<file path="src/rtl/sha256_id_issue.sv">
// Issues sequential 6-bit packet IDs to the SHA-256 config synchroniser and
// tracks in-order returns against a credit limit, flagging bad returns.
module sha256_id_issue #(
  parameter int MAX_OUTSTANDING = 8
) (
  input  logic       clk,
  input  logic       nrst,
  input  logic       en,
  input  logic       sync_rst,
  output logic [5:0] id_out,
  output logic       id_out_last,
  output logic       id_out_valid,
  input  logic       id_out_ready,
  input  logic [5:0] id_ret,
  input  logic       id_ret_valid,
  output logic       id_ret_ready,
  output logic [6:0] outstanding,
  output logic       id_err
);

  // Handshakes: a beat transfers on a rising edge where valid & ready are both
  // high; once raised, id_out_valid and id_out stay put until that transfer.
  localparam logic [6:0] MAX_CREDITS = 7'(MAX_OUTSTANDING);

  logic [5:0] exp_ret;
  logic       issue;
  logic       ret;
  logic       accepted_ret;
  logic [6:0] outstanding_nxt;
  logic       valid_nxt;

  assign id_ret_ready    = en;
  assign issue           = id_out_valid & id_out_ready;
  assign ret             = id_ret_valid & id_ret_ready;
  assign accepted_ret    = ret & (outstanding != 7'd0);
  assign outstanding_nxt = outstanding + {6'd0, issue} - {6'd0, accepted_ret};
  assign valid_nxt       = (id_out_valid & ~issue) | (en & (outstanding_nxt < MAX_CREDITS));

  // id_out doubles as the next-ID register: it only advances on an issue.
  always_ff @(posedge clk or negedge nrst) begin
    if (!nrst) begin
      id_out       <= 6'd0;
      id_out_last  <= 1'b0;
      id_out_valid <= 1'b0;
      outstanding  <= 7'd0;
      id_err       <= 1'b0;
      exp_ret      <= 6'd0;
    end else if (sync_rst) begin
      id_out       <= 6'd0;
      id_out_last  <= 1'b0;
      id_out_valid <= 1'b0;
      outstanding  <= 7'd0;
      id_err       <= 1'b0;
      exp_ret      <= 6'd0;
    end else begin
      outstanding  <= outstanding_nxt;
      id_out_valid <= valid_nxt;
      id_out_last  <= valid_nxt;
      if (issue) id_out <= id_out + 6'd1;
      // A mismatched return still consumes its slot so later IDs realign.
      if (accepted_ret) begin
        if (id_ret != exp_ret) id_err <= 1'b1;
        exp_ret <= exp_ret + 6'd1;
      end else if (ret) begin
        id_err <= 1'b1;
      end
    end
  end

endmodule
</file>
<file path="config.mk">
export PLATFORM = ihp-sg13g2
export DESIGN_NAME = sha256_id_issue
export DESIGN_NICKNAME = d
export VERILOG_FILES = /design/src/rtl/sha256_id_issue.sv
export SDC_FILE = /design/constraint.sdc
export NUM_CORES = 1
export LEC_CHECK = 0
export BUFFER_PORTS_ARGS = -buffer_cell sg13g2_buf_2
export CAP_MARGIN = 0
export CELL_PAD_IN_SITES_DETAIL_PLACEMENT = 0
export CELL_PAD_IN_SITES_GLOBAL_PLACEMENT = 1
export CORE_UTILIZATION = 40
export DETAILED_ROUTE_END_ITERATION = 6
export PLACE_DENSITY = 0.86
export SYNTH_ARGS = -nofsm -noshare
export SYNTH_HDL_FRONTEND = slang
export SYNTH_SLANG_ARGS = --single-unit
</file>
<file path="constraint.sdc">
create_clock -name clk -period 1.3 [get_ports clk]
set_clock_uncertainty 0.1 [all_clocks]
set_input_delay 0.195 -clock clk [delete_from_list [all_inputs] [get_ports clk]]
set_output_delay 0.195 -clock clk [all_outputs]
set_load 0.005 [all_outputs]
</file>
Word-level counts from Yosys, hierarchy flattened --
Index checks and enable logic that the tools add are counted.
Storage, ports and cells: register bits 21, input port bits 12, output and inout bits 17
Operators by class: $add $sub $neg 4, $lt $le $gt $ge 1, eq/ne operators 2, mux-type cells 10, bitwise gates (word level) 7, reductions and logical operators 5
Operators by type and width (count):
- 6-bit 2-to-1 mux | 4
- 6-bit by 1-bit adder with 6-bit output (second input constant) | 2
- 7-bit by 1-bit adder with 7-bit output | 1
- 7-bit by 4-bit less-than comparator with 1-bit output (second input constant) | 1
- 7-bit 2-to-1 mux | 1
- 7-bit nonzero test | 1
- 7-bit by 1-bit subtractor with 7-bit output | 1
- 6-bit != test | 1
- 1-bit bitwise AND | 5
- 1-bit 2-to-1 mux | 5
- 2-bit nonzero test | 2
- 3-bit by 2-bit != test with 1-bit output (second input constant) | 1
- 3-bit nonzero test | 1
- 2-bit AND reduction | 1
- 1-bit inverter | 1
- 1-bit bitwise OR | 1

Depth between registers and ports, before layout --
Gate-level depths: netlist of the first run.
depth after elaboration 7, depth in mapped cells 7

Worst setup path before layout of the first run --
No wires, ideal clock.
path type register -> register, from register outstanding[1], to register id_out_valid, arrival time 0.991 ns, slack 0.082 ns, cell stages (with the launch flop) 7, clock period less this slack 1.218 ns, cell sequence dfrbpq_1 nand4_1 nor4_1 mux2_1 o21ai_1 nand4_1 o21ai_1
Between the ends: cells in the longest elaborated chain, start to end 7, elaborated cells between the ends (all ways) 8
Ends and longest elaborated chain:
- start, declared | RTL line 17 | output logic [6:0] outstanding,
- start signal, assigned | RTL line 56 | outstanding <= outstanding_nxt;
- parallel branches: the longest is 2 deep, another holds 7-bit by 1-bit adder with 7-bit output
- 7-bit by 1-bit subtractor with 7-bit output * | RTL line 36 | assign outstanding_nxt = outstanding + {6'd0, issue} - {6'd0, accepted_ret};
- 7-bit by 4-bit less-than comparator with 1-bit output * | RTL line 37 | assign valid_nxt = (id_out_valid & ~issue) | (en & (outstanding_nxt < MAX_CREDITS));
- 1-bit bitwise AND * | RTL line 37
- 1-bit bitwise OR * | RTL line 37
- 1-bit 2-to-1 mux * | RTL line 48 | end else if (sync_rst) begin
- end signal, assigned | RTL line 57 | id_out_valid <= valid_nxt;
- end, declared | RTL line 12 | output logic id_out_valid,
Every way passes the cells marked *. A chain may end at the register's enable or synchronous reset.

Worst setup path after layout of the first run --
from register outstanding[0], to register id_out_valid
The elaborated chain is that of the path after synthesis.

==> reports/metrics.cfg, run 1 <==
[finish]
fin_nets=194
utilization_pct=50.1
final-seq-area_sq_um=1030
mostFrequentLayoutCell=buf_2
fillers=312
num_antenna_cells=0
syn_to_final_growth_pct=21.4
final_layout_size_suffix_gt1_share_pct=23.0
multi_input_area_sq_um=1090
layout_common_cells=buf_2, nor2_1, dfrbpq_1, buf_1, xor2_1
layoutNonFillerInstCount=183
fin_area_sq_um=2640

[setup_path]
end_kind=flip-flop
slowest_delay_ns=0.21
start_kind=flip-flop
cp_data_required_time_ns=1.26
r2r_slack_ns=0.09
cp_top_family=simple AND/OR/NAND/NOR gates
crit_buf_inv=0
crit_slowest_cell=dfrbpq_1
path_cells=nand4_1 > nor4_1 > mux2_1 > o21ai_1 > nand4_1 > o21ai_1
worstSetupPathType=flip-flop to flip-flop
critPathArrivalTime_ns=1.18
worst-path-max-fanout=4

[die]
coreArea_sq_um=5270
dieHeight_um=109
io_pins=29
die_x_um=109
std_cell_rows=19
dieArea_sq_um=11800
initial_core_util_pct=41.3
taps=0

[sta]
tightest_slew_ns=0.224
period_minus_slack_ns=1.21
drv_slew=0
setup_viol=0
fmax_mhz=823
worst_slack_ns=0.0856
finalCritPeriodShare_pct=93.4
slew_headroom_pct=91.1
hold-worst-slack_ns=0.0686
drv_fanout=0
fin_tns_setup_ns=0
hold_violations=0
rsz0062_at_grt=yes

[synthesis]
synth_area_sq_um=2180
syn-num-nets=143
yosysUniqueCellTypes=26
yosys_warnings=1
synth-seq-cells=21
synth_seq_area_share_pct=47.3
syn_inst=131
avgSynthCellArea_sq_um=16.6

[clock_tree]
cts_buffer_depth=2
cts_root_buf=buf_4
cts_tree=done
clk_latency_ns=0.19
cts_buffers=5
path_clk_slew_ns=0.04
htree_levels=2
cts.sinks=21

[global_routing]
overflow=0
antenna_found_initial=0
track_usage_pct=5.01
grt_pass1_vias=1096
grt_max_degree=9
grt_pass1_wl_um=6730

[placement]
place_ws_ns=0.0308
placed_cell_area_sq_um=2510
port_buffers=28
place_inst=170
dp_hpwl_um=3310
place_congestion=0.495

[power_and_ir_drop]
p_total_mw=1.30
peakVddDrop_v=0.00655
p_leak_nw=175
power_density_nw_per_um2=492

[route]
first_pass_iters=4
dr.first_iter.drc_count=66
finalWirelength_um=4190
route.vias.total=1053
wl_per_cell_um=22.9
drc=0
vias_per_cell=5.75
drtAntennaViolNets=0

[hold_path]
hp-class=input pin to flip-flop

[run]
cap_violations=0

[outcome]
status=completed

## report_power, final
part	internal, mW	switching (mW)
logic	0.0498	0.0548
registers	0.889	0.00940
clock network	0.149	0.148
total	1.09	0.212
## routing by layer
layer	part of all wire (%)	GRT usage (%)	wire length, um	vias to the layer above
Metal1	-	-	-	560
Metal4	4.1	0	172	0
Metal2	53	13.3	2240	459
Metal3	42	7.49	1780	34
Metal5	0	0	0	-
## area by class of cell
cell class | instances | share of cell area (%)
clock buffers | 5 | 2.75
multi-input cells | 101 | 41.4
inverters | 3 | 0.618
clock inverters | 3 | 0.618
repair buffers | 50 | 15.7
flip-flops and latches | 21 | 38.9
## worst reg2reg max path: cells and delay by family (launching register included)
kind / cells / stage delay, ns
AND/OR/NAND/NOR: 3 / 0.47
flip-flops: 1 / 0.21
multiplexers: 1 / 0.20
AO/OA/AOI/OAI: 2 / 0.11
## registers in the layout, indices dropped and copies added (netlist names)
signal,count
id_out_valid,1
id_err,1
exp_ret,6
outstanding,7
id_out,6
## logic make-up (layout without fill, tap and decap cells)
kind of cell	after synthesis	in the layout	synth area share, %
buffers and inverters	9	61	2.92
flip-flops	21	21	47.3
multiplexers	3	3	2.50
AO/OA/AOI/OAI	10	10	4.92
AND/OR/NAND/NOR	65	65	27.1
XOR/XNOR	23	23	15.3
## Yosys cell counts, drive strengths merged
| master | instances | share of area, % |
|---|---|---|
| nor4 | 5 | 2.5 |
| xnor2 | 10 | 6.7 |
| nand2 | 11 | 3.7 |
| nand4 | 5 | 2.5 |
| or3 | 1 | 0.58 |
| or2 | 1 | 0.50 |
| inv | 3 | 0.75 |
| a221oi | 2 | 1.3 |
| dfrbpq | 21 | 47 |
| buf | 6 | 2.2 |
| a22oi | 1 | 0.50 |
| and4 | 1 | 0.75 |
| nand3 | 4 | 1.7 |
| nand3b | 2 | 1.2 |
| and2 | 4 | 1.7 |
| nor3 | 6 | 3.5 |
| xor2 | 13 | 8.7 |
| a21o | 1 | 0.58 |
| nand2b | 2 | 0.83 |
| nor2 | 22 | 7.3 |
| nor2b | 1 | 0.42 |
| o21ai | 2 | 0.83 |
| a21oi | 4 | 1.7 |
| mux2 | 3 | 2.5 |
## repair_timing
action | 4_1_cts | 5_1_grt
setup endpoints to repair | 0 | 5
hold buffers | 0 | 0
setup buffers | 0 | 5
gates resized for setup | 0 | 3
## final timing paths
path	depth (start not counted)	startpoint	endpoint
max	6	outstanding[0]$_DFF_PN0_	id_out_valid$_DFF_PN0_
min	2	id_out_ready	id_out_valid$_DFF_PN0_
max reg2reg	6	outstanding[0]$_DFF_PN0_	id_out_valid$_DFF_PN0_
min reg2reg	2	id_err$_DFFE_PN0P_	id_err$_DFFE_PN0P_
max in group asynchronous	2	nrst	outstanding[4]$_DFF_PN0_
min in group asynchronous	1	nrst	id_out[4]$_DFFE_PN0P_
(Power assumes the default switching activity.)
==> inputs of run 2 (changes only) <==
Settings changed: PLACE_DENSITY 0.86 to 0.73.
==> run 2 against run 1 <==
  * Register-to-register slack lost 0.02 ns
  * Non-clock buffer count shrank 3
  * Die area did not move
  * Hold slack improved by 0.0073 ns
  * First-iteration DRC count down 14%
  * Sequential share of layout area rose by 0.26 points
  * Sequential power barely moved
  * Cell count down 1.6%
  * Utilization shrank 0.24 points
  * Wire length shrank 1.2%
  * Combinational power decreased by 4%
  * Critical endpoint is now outstanding[5]$_DFF_PN0_
==> reports/metrics.cfg, run 2 (same netlist as run 1, synthesis figures left out) <==
[die]
io_pins=29  ; unchanged
taps=0  ; unchanged
dieArea_sq_um=11800  ; unchanged
coreArea_sq_um=5270  ; unchanged
die_x_um=109  ; unchanged
initial_core_util_pct=41.3  ; unchanged
std_cell_rows=19  ; unchanged
dieHeight_um=109  ; unchanged

[clock_tree]
path_clk_slew_ns=0.05  ; about the same
cts_tree=done
htree_levels=2  ; unchanged
cts.sinks=21  ; unchanged
cts_root_buf=buf_4
cts_buffers=5  ; unchanged
clk_latency_ns=0.19  ; about the same
cts_buffer_depth=2  ; unchanged

[run]
cap_violations=0  ; unchanged

[sta]
period_minus_slack_ns=1.23  ; +0.0183 ns
drv_fanout=0  ; unchanged
drv_slew=0  ; unchanged
finalCritPeriodShare_pct=94.8  ; +1.4 points
tightest_slew_ns=0.232  ; +0.00801 ns
hold_violations=0  ; unchanged
slew_headroom_pct=90.7  ; -0.32 points
fmax_mhz=811  ; -1.5%
setup_viol=0  ; unchanged

[placement]
port_buffers=28  ; unchanged
dp_hpwl_um=3240  ; -2.0%
place_congestion=0.476  ; -4.0%

[route]
wl_per_cell_um=23.0  ; +0.43%
first_pass_iters=4  ; unchanged
drtAntennaViolNets=0  ; unchanged
vias_per_cell=5.84  ; +1.5%
route.vias.total=1051  ; -0.19%
dr.first_iter.drc_count=57  ; -14%
drc=0  ; unchanged
finalWirelength_um=4130  ; -1.2%

[outcome]
status=completed

[power_and_ir_drop]
switchingPower_mw=0.215  ; +1.1%
sw_frac_of_total_pct=16.5  ; +0.18 points
power_density_nw_per_um2=494  ; +0.52%
p_leak_nw=175  ; -0.12%
peakVddDrop_v=0.00481  ; -27%
p_seq_share_pct=69.1  ; about the same
pwr-share-comb_pct=7.8  ; -0.3 points
p_total_mw=1.30  ; about the same
intPower_mw=1.09  ; -0.17%
power_frac_clock_pct=23.1  ; +0.3 points

[finish]
layout_common_cells=buf_2, nor2_1, dfrbpq_1, buf_1, xor2_1
top_regs=outstanding: 7 flops, exp_ret: 6 flops, id_out: 6 flops
num_antenna_cells=0  ; unchanged
utilization_pct=49.9  ; -0.24 points
largest_register=outstanding
final_layout_size_suffix_gt1_share_pct=23.9  ; +0.94 points
mostFrequentLayoutCell=buf_2
largest_reg_flops=7  ; unchanged
fin_nets=191  ; -1.5%
syn_to_final_growth_pct=20.8

[global_routing]
track_usage_pct=4.97  ; -0.043 points
antenna_found_initial=0  ; unchanged
grt_pass1_vias=1033  ; -5.7%
overflow=0  ; unchanged
grt_pass1_wl_um=6580  ; -2.3%
grt_max_degree=9  ; unchanged

[hold_path]
hp-class=input pin to flip-flop

[setup_path]
end_kind=flip-flop
crit_slowest_cell=dfrbpq_1
worstSetupPathType=flip-flop to flip-flop
critPathArrivalTime_ns=1.20  ; +0.02 ns
worst-path-max-fanout=5  ; +1
slowest_delay_ns=0.22  ; about the same
cp_common_cell=buf_1
cp_data_required_time_ns=1.26  ; about the same
start_kind=flip-flop
path_cells=nand4_1 > buf_1 > nor3_2 > buf_1 > xnor2_1 > a221oi_1 > nor2_1

-- run 2: routing by layer --
| metal | GRT usage, % | vias to the layer above | routed length [um] | share of wire, % |
|---|---|---|---|---|
| Metal1 | - | 560 | - | - |
| Metal2 | 13.5 | 483 | 2420 | 59 |
| Metal3 | 7.22 | 8 | 1670 | 40 |
| Metal4 | 0 | 0 | 39 | 0.94 |
| Metal5 | 0 | - | 0 | 0 |
-- run 2: what timing repair did --
action	CTS	global route
endpoints found under the setup margin	0	6
gates resized for setup	0	4
hold buffers	0	0
setup buffers	0	2
-- run 2: through the flow --
step | setup WS (ns) | instance area, sq um | TNS [ns] | hold WS [ns] | instances
6_report | 0.0673 | 2630 | 0 | 0.0759 | 180
5_1_grt | -0.00953 | 2630 | -0.00953 | 0.0716 | 180
4_1_cts | 0.0165 | 2600 | 0 | 0.0672 | 178
3_5_place_dp | 0.00390 | 2510 | 0 | 0.192 | 170
3_3_place_gp | 0.00736 | 2510 | 0 | 0.181 | 170
2_1_floorplan | 0.0821 | 2180 | 0 | 0.169 | 131
-- run 2: final timing paths --
path / depth (start not counted) / from / to / slack, ns
setup / recovery: 7 / outstanding[2]$_DFF_PN0_ / outstanding[5]$_DFF_PN0_ / 0.07
hold reg to reg: 2 / id_err$_DFFE_PN0P_ / id_err$_DFFE_PN0P_ / 0.20
setup reg to reg: 7 / outstanding[2]$_DFF_PN0_ / outstanding[5]$_DFF_PN0_ / 0.07
hold / removal: 2 / id_out_ready / id_out_valid$_DFF_PN0_ / 0.08
max in group asynchronous: 2 / nrst / exp_ret[5]$_DFFE_PN0P_ / 0.66
min in group asynchronous: 1 / nrst / id_out[4]$_DFFE_PN0P_ / 0.14
-- run 2: final cells by class --
type | instances | area, sq um
Sequential cell | 21 | 1030
Multi-Input combinational cell | 101 | 1100
Clock inverter | 3 | 16.3
Clock buffer | 5 | 72.6
Inverter | 3 | 16.3
Timing Repair Buffer | 47 | 394
Fill cell | 321 | 2640
-- run 2: power groups by stage --
stage | Sequential [mW] | Clock, mW | Combinational [mW]
6_report | 0.899 | 0.300 | 0.101
3_3_place_gp | 0.909 | 0 | 0.0975
2_1_floorplan | 0.910 | 0 | 0.0475
3_5_place_dp | 0.909 | 0 | 0.0990
5_1_grt | 0.899 | 0.335 | 0.112
4_1_cts | 0.898 | 0.311 | 0.0991
-- run 2: worst max-delay path: cells and delay by family (launching register included) --
kind | cells | cell delay (ns)
AND/OR/NAND/NOR | 3 | 0.35
flip-flops | 1 | 0.22
XOR/XNOR | 1 | 0.11
buffers and inverters | 2 | 0.25
AO/OA/AOI/OAI | 1 | 0.08
==> inputs of run 3 (changes only) <==
Settings changed: CORE_UTILIZATION 40 to 35, GPL_TIMING_DRIVEN set to 0, PLACE_DENSITY 0.73 to 0.65, RECOVER_POWER set to 100.
==> run 3 against run 2 <==
  * Global-route usage decreased by 0.12 points
  * Combinational power increased by 13%
  * Non-clock buffer count increased by 17
  * Power increased by 1.6%
  * Wire length increased by 6.3%
  * Via count increased by 4.9%
==> reports/metrics.cfg, run 3 (same netlist as run 1, synthesis figures left out) <==
[outcome]
status=completed

[placement]
dp_hpwl_um=3250  ; about the same
port_buffers=28  ; unchanged
place_inst=165  ; -2.9%
place_ws_ns=-0.110  ; -0.113 ns
place_congestion=0.487  ; +2.4%

[finish]
utilization_pct=47.2  ; -2.7 points
largest_register=outstanding
mostFrequentLayoutCell=buf_1
syn_to_final_growth_pct=28.2
largest_reg_flops=7  ; unchanged
fillers=390  ; +21%
layout_common_cells=buf_1, nor2_1, buf_2, dfrbpq_1, xor2_1
final_layout_size_suffix_gt1_share_pct=21.3  ; -2.6 points
fin_nets=208  ; +8.9%
layoutNonFillerInstCount=197  ; +9.4%
top_regs=outstanding: 7 flops, exp_ret: 6 flops, id_out: 6 flops
num_antenna_cells=0  ; unchanged

[power_and_ir_drop]
peakVddDrop_v=0.00382  ; -20%
power_density_nw_per_um2=473  ; -4.2%
p_total_mw=1.32  ; +1.6%
p_leak_nw=203  ; +16%

[die]
taps=0  ; unchanged
die_x_um=114  ; +4.7%
io_pins=29  ; unchanged
coreArea_sq_um=5910  ; +12%
dieArea_sq_um=13000  ; +9.6%
dieHeight_um=114  ; +4.7%
initial_core_util_pct=36.8  ; -4.5 points
std_cell_rows=20  ; +1

[route]
vias_per_cell=5.59  ; -4.2%
drc=0  ; unchanged
first_pass_iters=4  ; unchanged
drtAntennaViolNets=0  ; unchanged
finalWirelength_um=4400  ; +6.3%
wl_per_cell_um=22.3  ; -2.9%
dr.first_iter.drc_count=54  ; -5.3%
route.vias.total=1102  ; +4.9%

[clock_tree]
cts_buffers=5  ; unchanged
cts_buffer_depth=2  ; unchanged
path_clk_slew_ns=0.05  ; about the same
clk_latency_ns=0.19  ; about the same
htree_levels=2  ; unchanged
cts_root_buf=buf_4
cts.sinks=21  ; unchanged
ctsHoldBuffers=0  ; unchanged
cts_tree=done

[sta]
hold-worst-slack_ns=0.0649  ; -0.0109 ns
slew_headroom_pct=89.8  ; -0.91 points
hold_violations=0  ; unchanged
period_minus_slack_ns=1.23  ; -0.000567 ns
finalCritPeriodShare_pct=94.8  ; about the same
drv_fanout=0  ; unchanged
worst_slack_ns=0.0679  ; +0.000567 ns
fmax_mhz=812  ; about the same
rsz0062_at_grt=yes
drv_slew=0  ; unchanged
setup_viol=0  ; unchanged
tightest_slew_ns=0.255  ; +0.0229 ns

[global_routing]
antenna_found_initial=0  ; unchanged
grt_max_degree=9  ; unchanged
grt_pass1_wl_um=6820  ; +3.6%
track_usage_pct=4.84  ; -0.12 points
overflow=0  ; unchanged
grt_pass1_vias=1091  ; +5.6%

[setup_path]
cp_data_required_time_ns=1.27  ; about the same
crit_slowest_cell=dfrbpq_2
end_kind=flip-flop
cp_top_family=simple AND/OR/NAND/NOR gates
path_cells=nand4_1 > buf_2 > nor4_2 > mux2_1 > o21ai_1 > nand4_1 > o21ai_1
slowest_delay_ns=0.22  ; about the same
worstSetupPathType=flip-flop to flip-flop
worst-path-max-fanout=5  ; unchanged
critPathArrivalTime_ns=1.20  ; about the same
start_kind=flip-flop
crit_buf_inv=1  ; -1

[hold_path]
hp-class=input pin to flip-flop

[run]
cap_violations=0  ; unchanged

## run 3: changes by cell type in the layout (fill, tap and decap cells not counted), sizes merged
cell | before | now
buf | 52 | 69
## run 3: final cells by class
type	count	area, sq um	area share (%)
multi-input combinational	101	1110	39.8
sequential	21	1040	37.3
timing repair buffer	59	483	17.3
clock buffer	5	72.6	2.60
buffer	5	52.6	1.89
clock inverter	3	16.3	0.585
inverter	3	16.3	0.585
## run 3: power breakdown
group,switching (mW),internal (mW)
registers,0.00975,0.891
clock network,0.158,0.149
logic,0.0583,0.0555
total,0.226,1.09
## run 3: worst paths after layout
check / depth (start not counted) / from / end / slack, ns
min: 2 / id_out_ready / id_out_valid$_DFF_PN0_ / 0.06
min reg2reg: 2 / id_err$_DFFE_PN0P_ / id_err$_DFFE_PN0P_ / 0.20
max in group asynchronous: 3 / nrst / outstanding[5]$_DFF_PN0_ / 0.49
max: 7 / outstanding[1]$_DFF_PN0_ / id_out_valid$_DFF_PN0_ / 0.07
max reg2reg: 7 / outstanding[1]$_DFF_PN0_ / id_out_valid$_DFF_PN0_ / 0.07
min in group asynchronous: 2 / nrst / outstanding[2]$_DFF_PN0_ / 0.29
## run 3: worst register-to-register path, stage by stage (launching register included)
cell and delay [ns]:
dfrbpq_2 0.22, nand4_1 0.12, buf_2 0.11, nor4_2 0.11, mux2_1 0.19, o21ai_1 0.07
nand4_1 0.13, o21ai_1 0.06
## run 3: timing repair
action                     CTS  global route
setup buffers                6            19
resized for setup            6             8
setup endpoints to repair    4             9
pin swaps                    4             8
## run 3: stage by stage
| stage | cell area, sq um | TNS (ns) |
|---|---|---|
| after floorplan | 2180 | 0 |
| after global placement | 2430 | -0.0990 |
| after detailed placement | 2470 | -0.193 |
| after CTS | 2630 | 0 |
| after global routing | 2790 | -0.0353 |
| final | 2790 | 0 |
## run 3: routing by layer
layer   wire length, um  global-route usage (%)
Metal2             2440                    12.2
Metal3             1830                    7.71
Metal4              129                       0
Metal5                0                       0
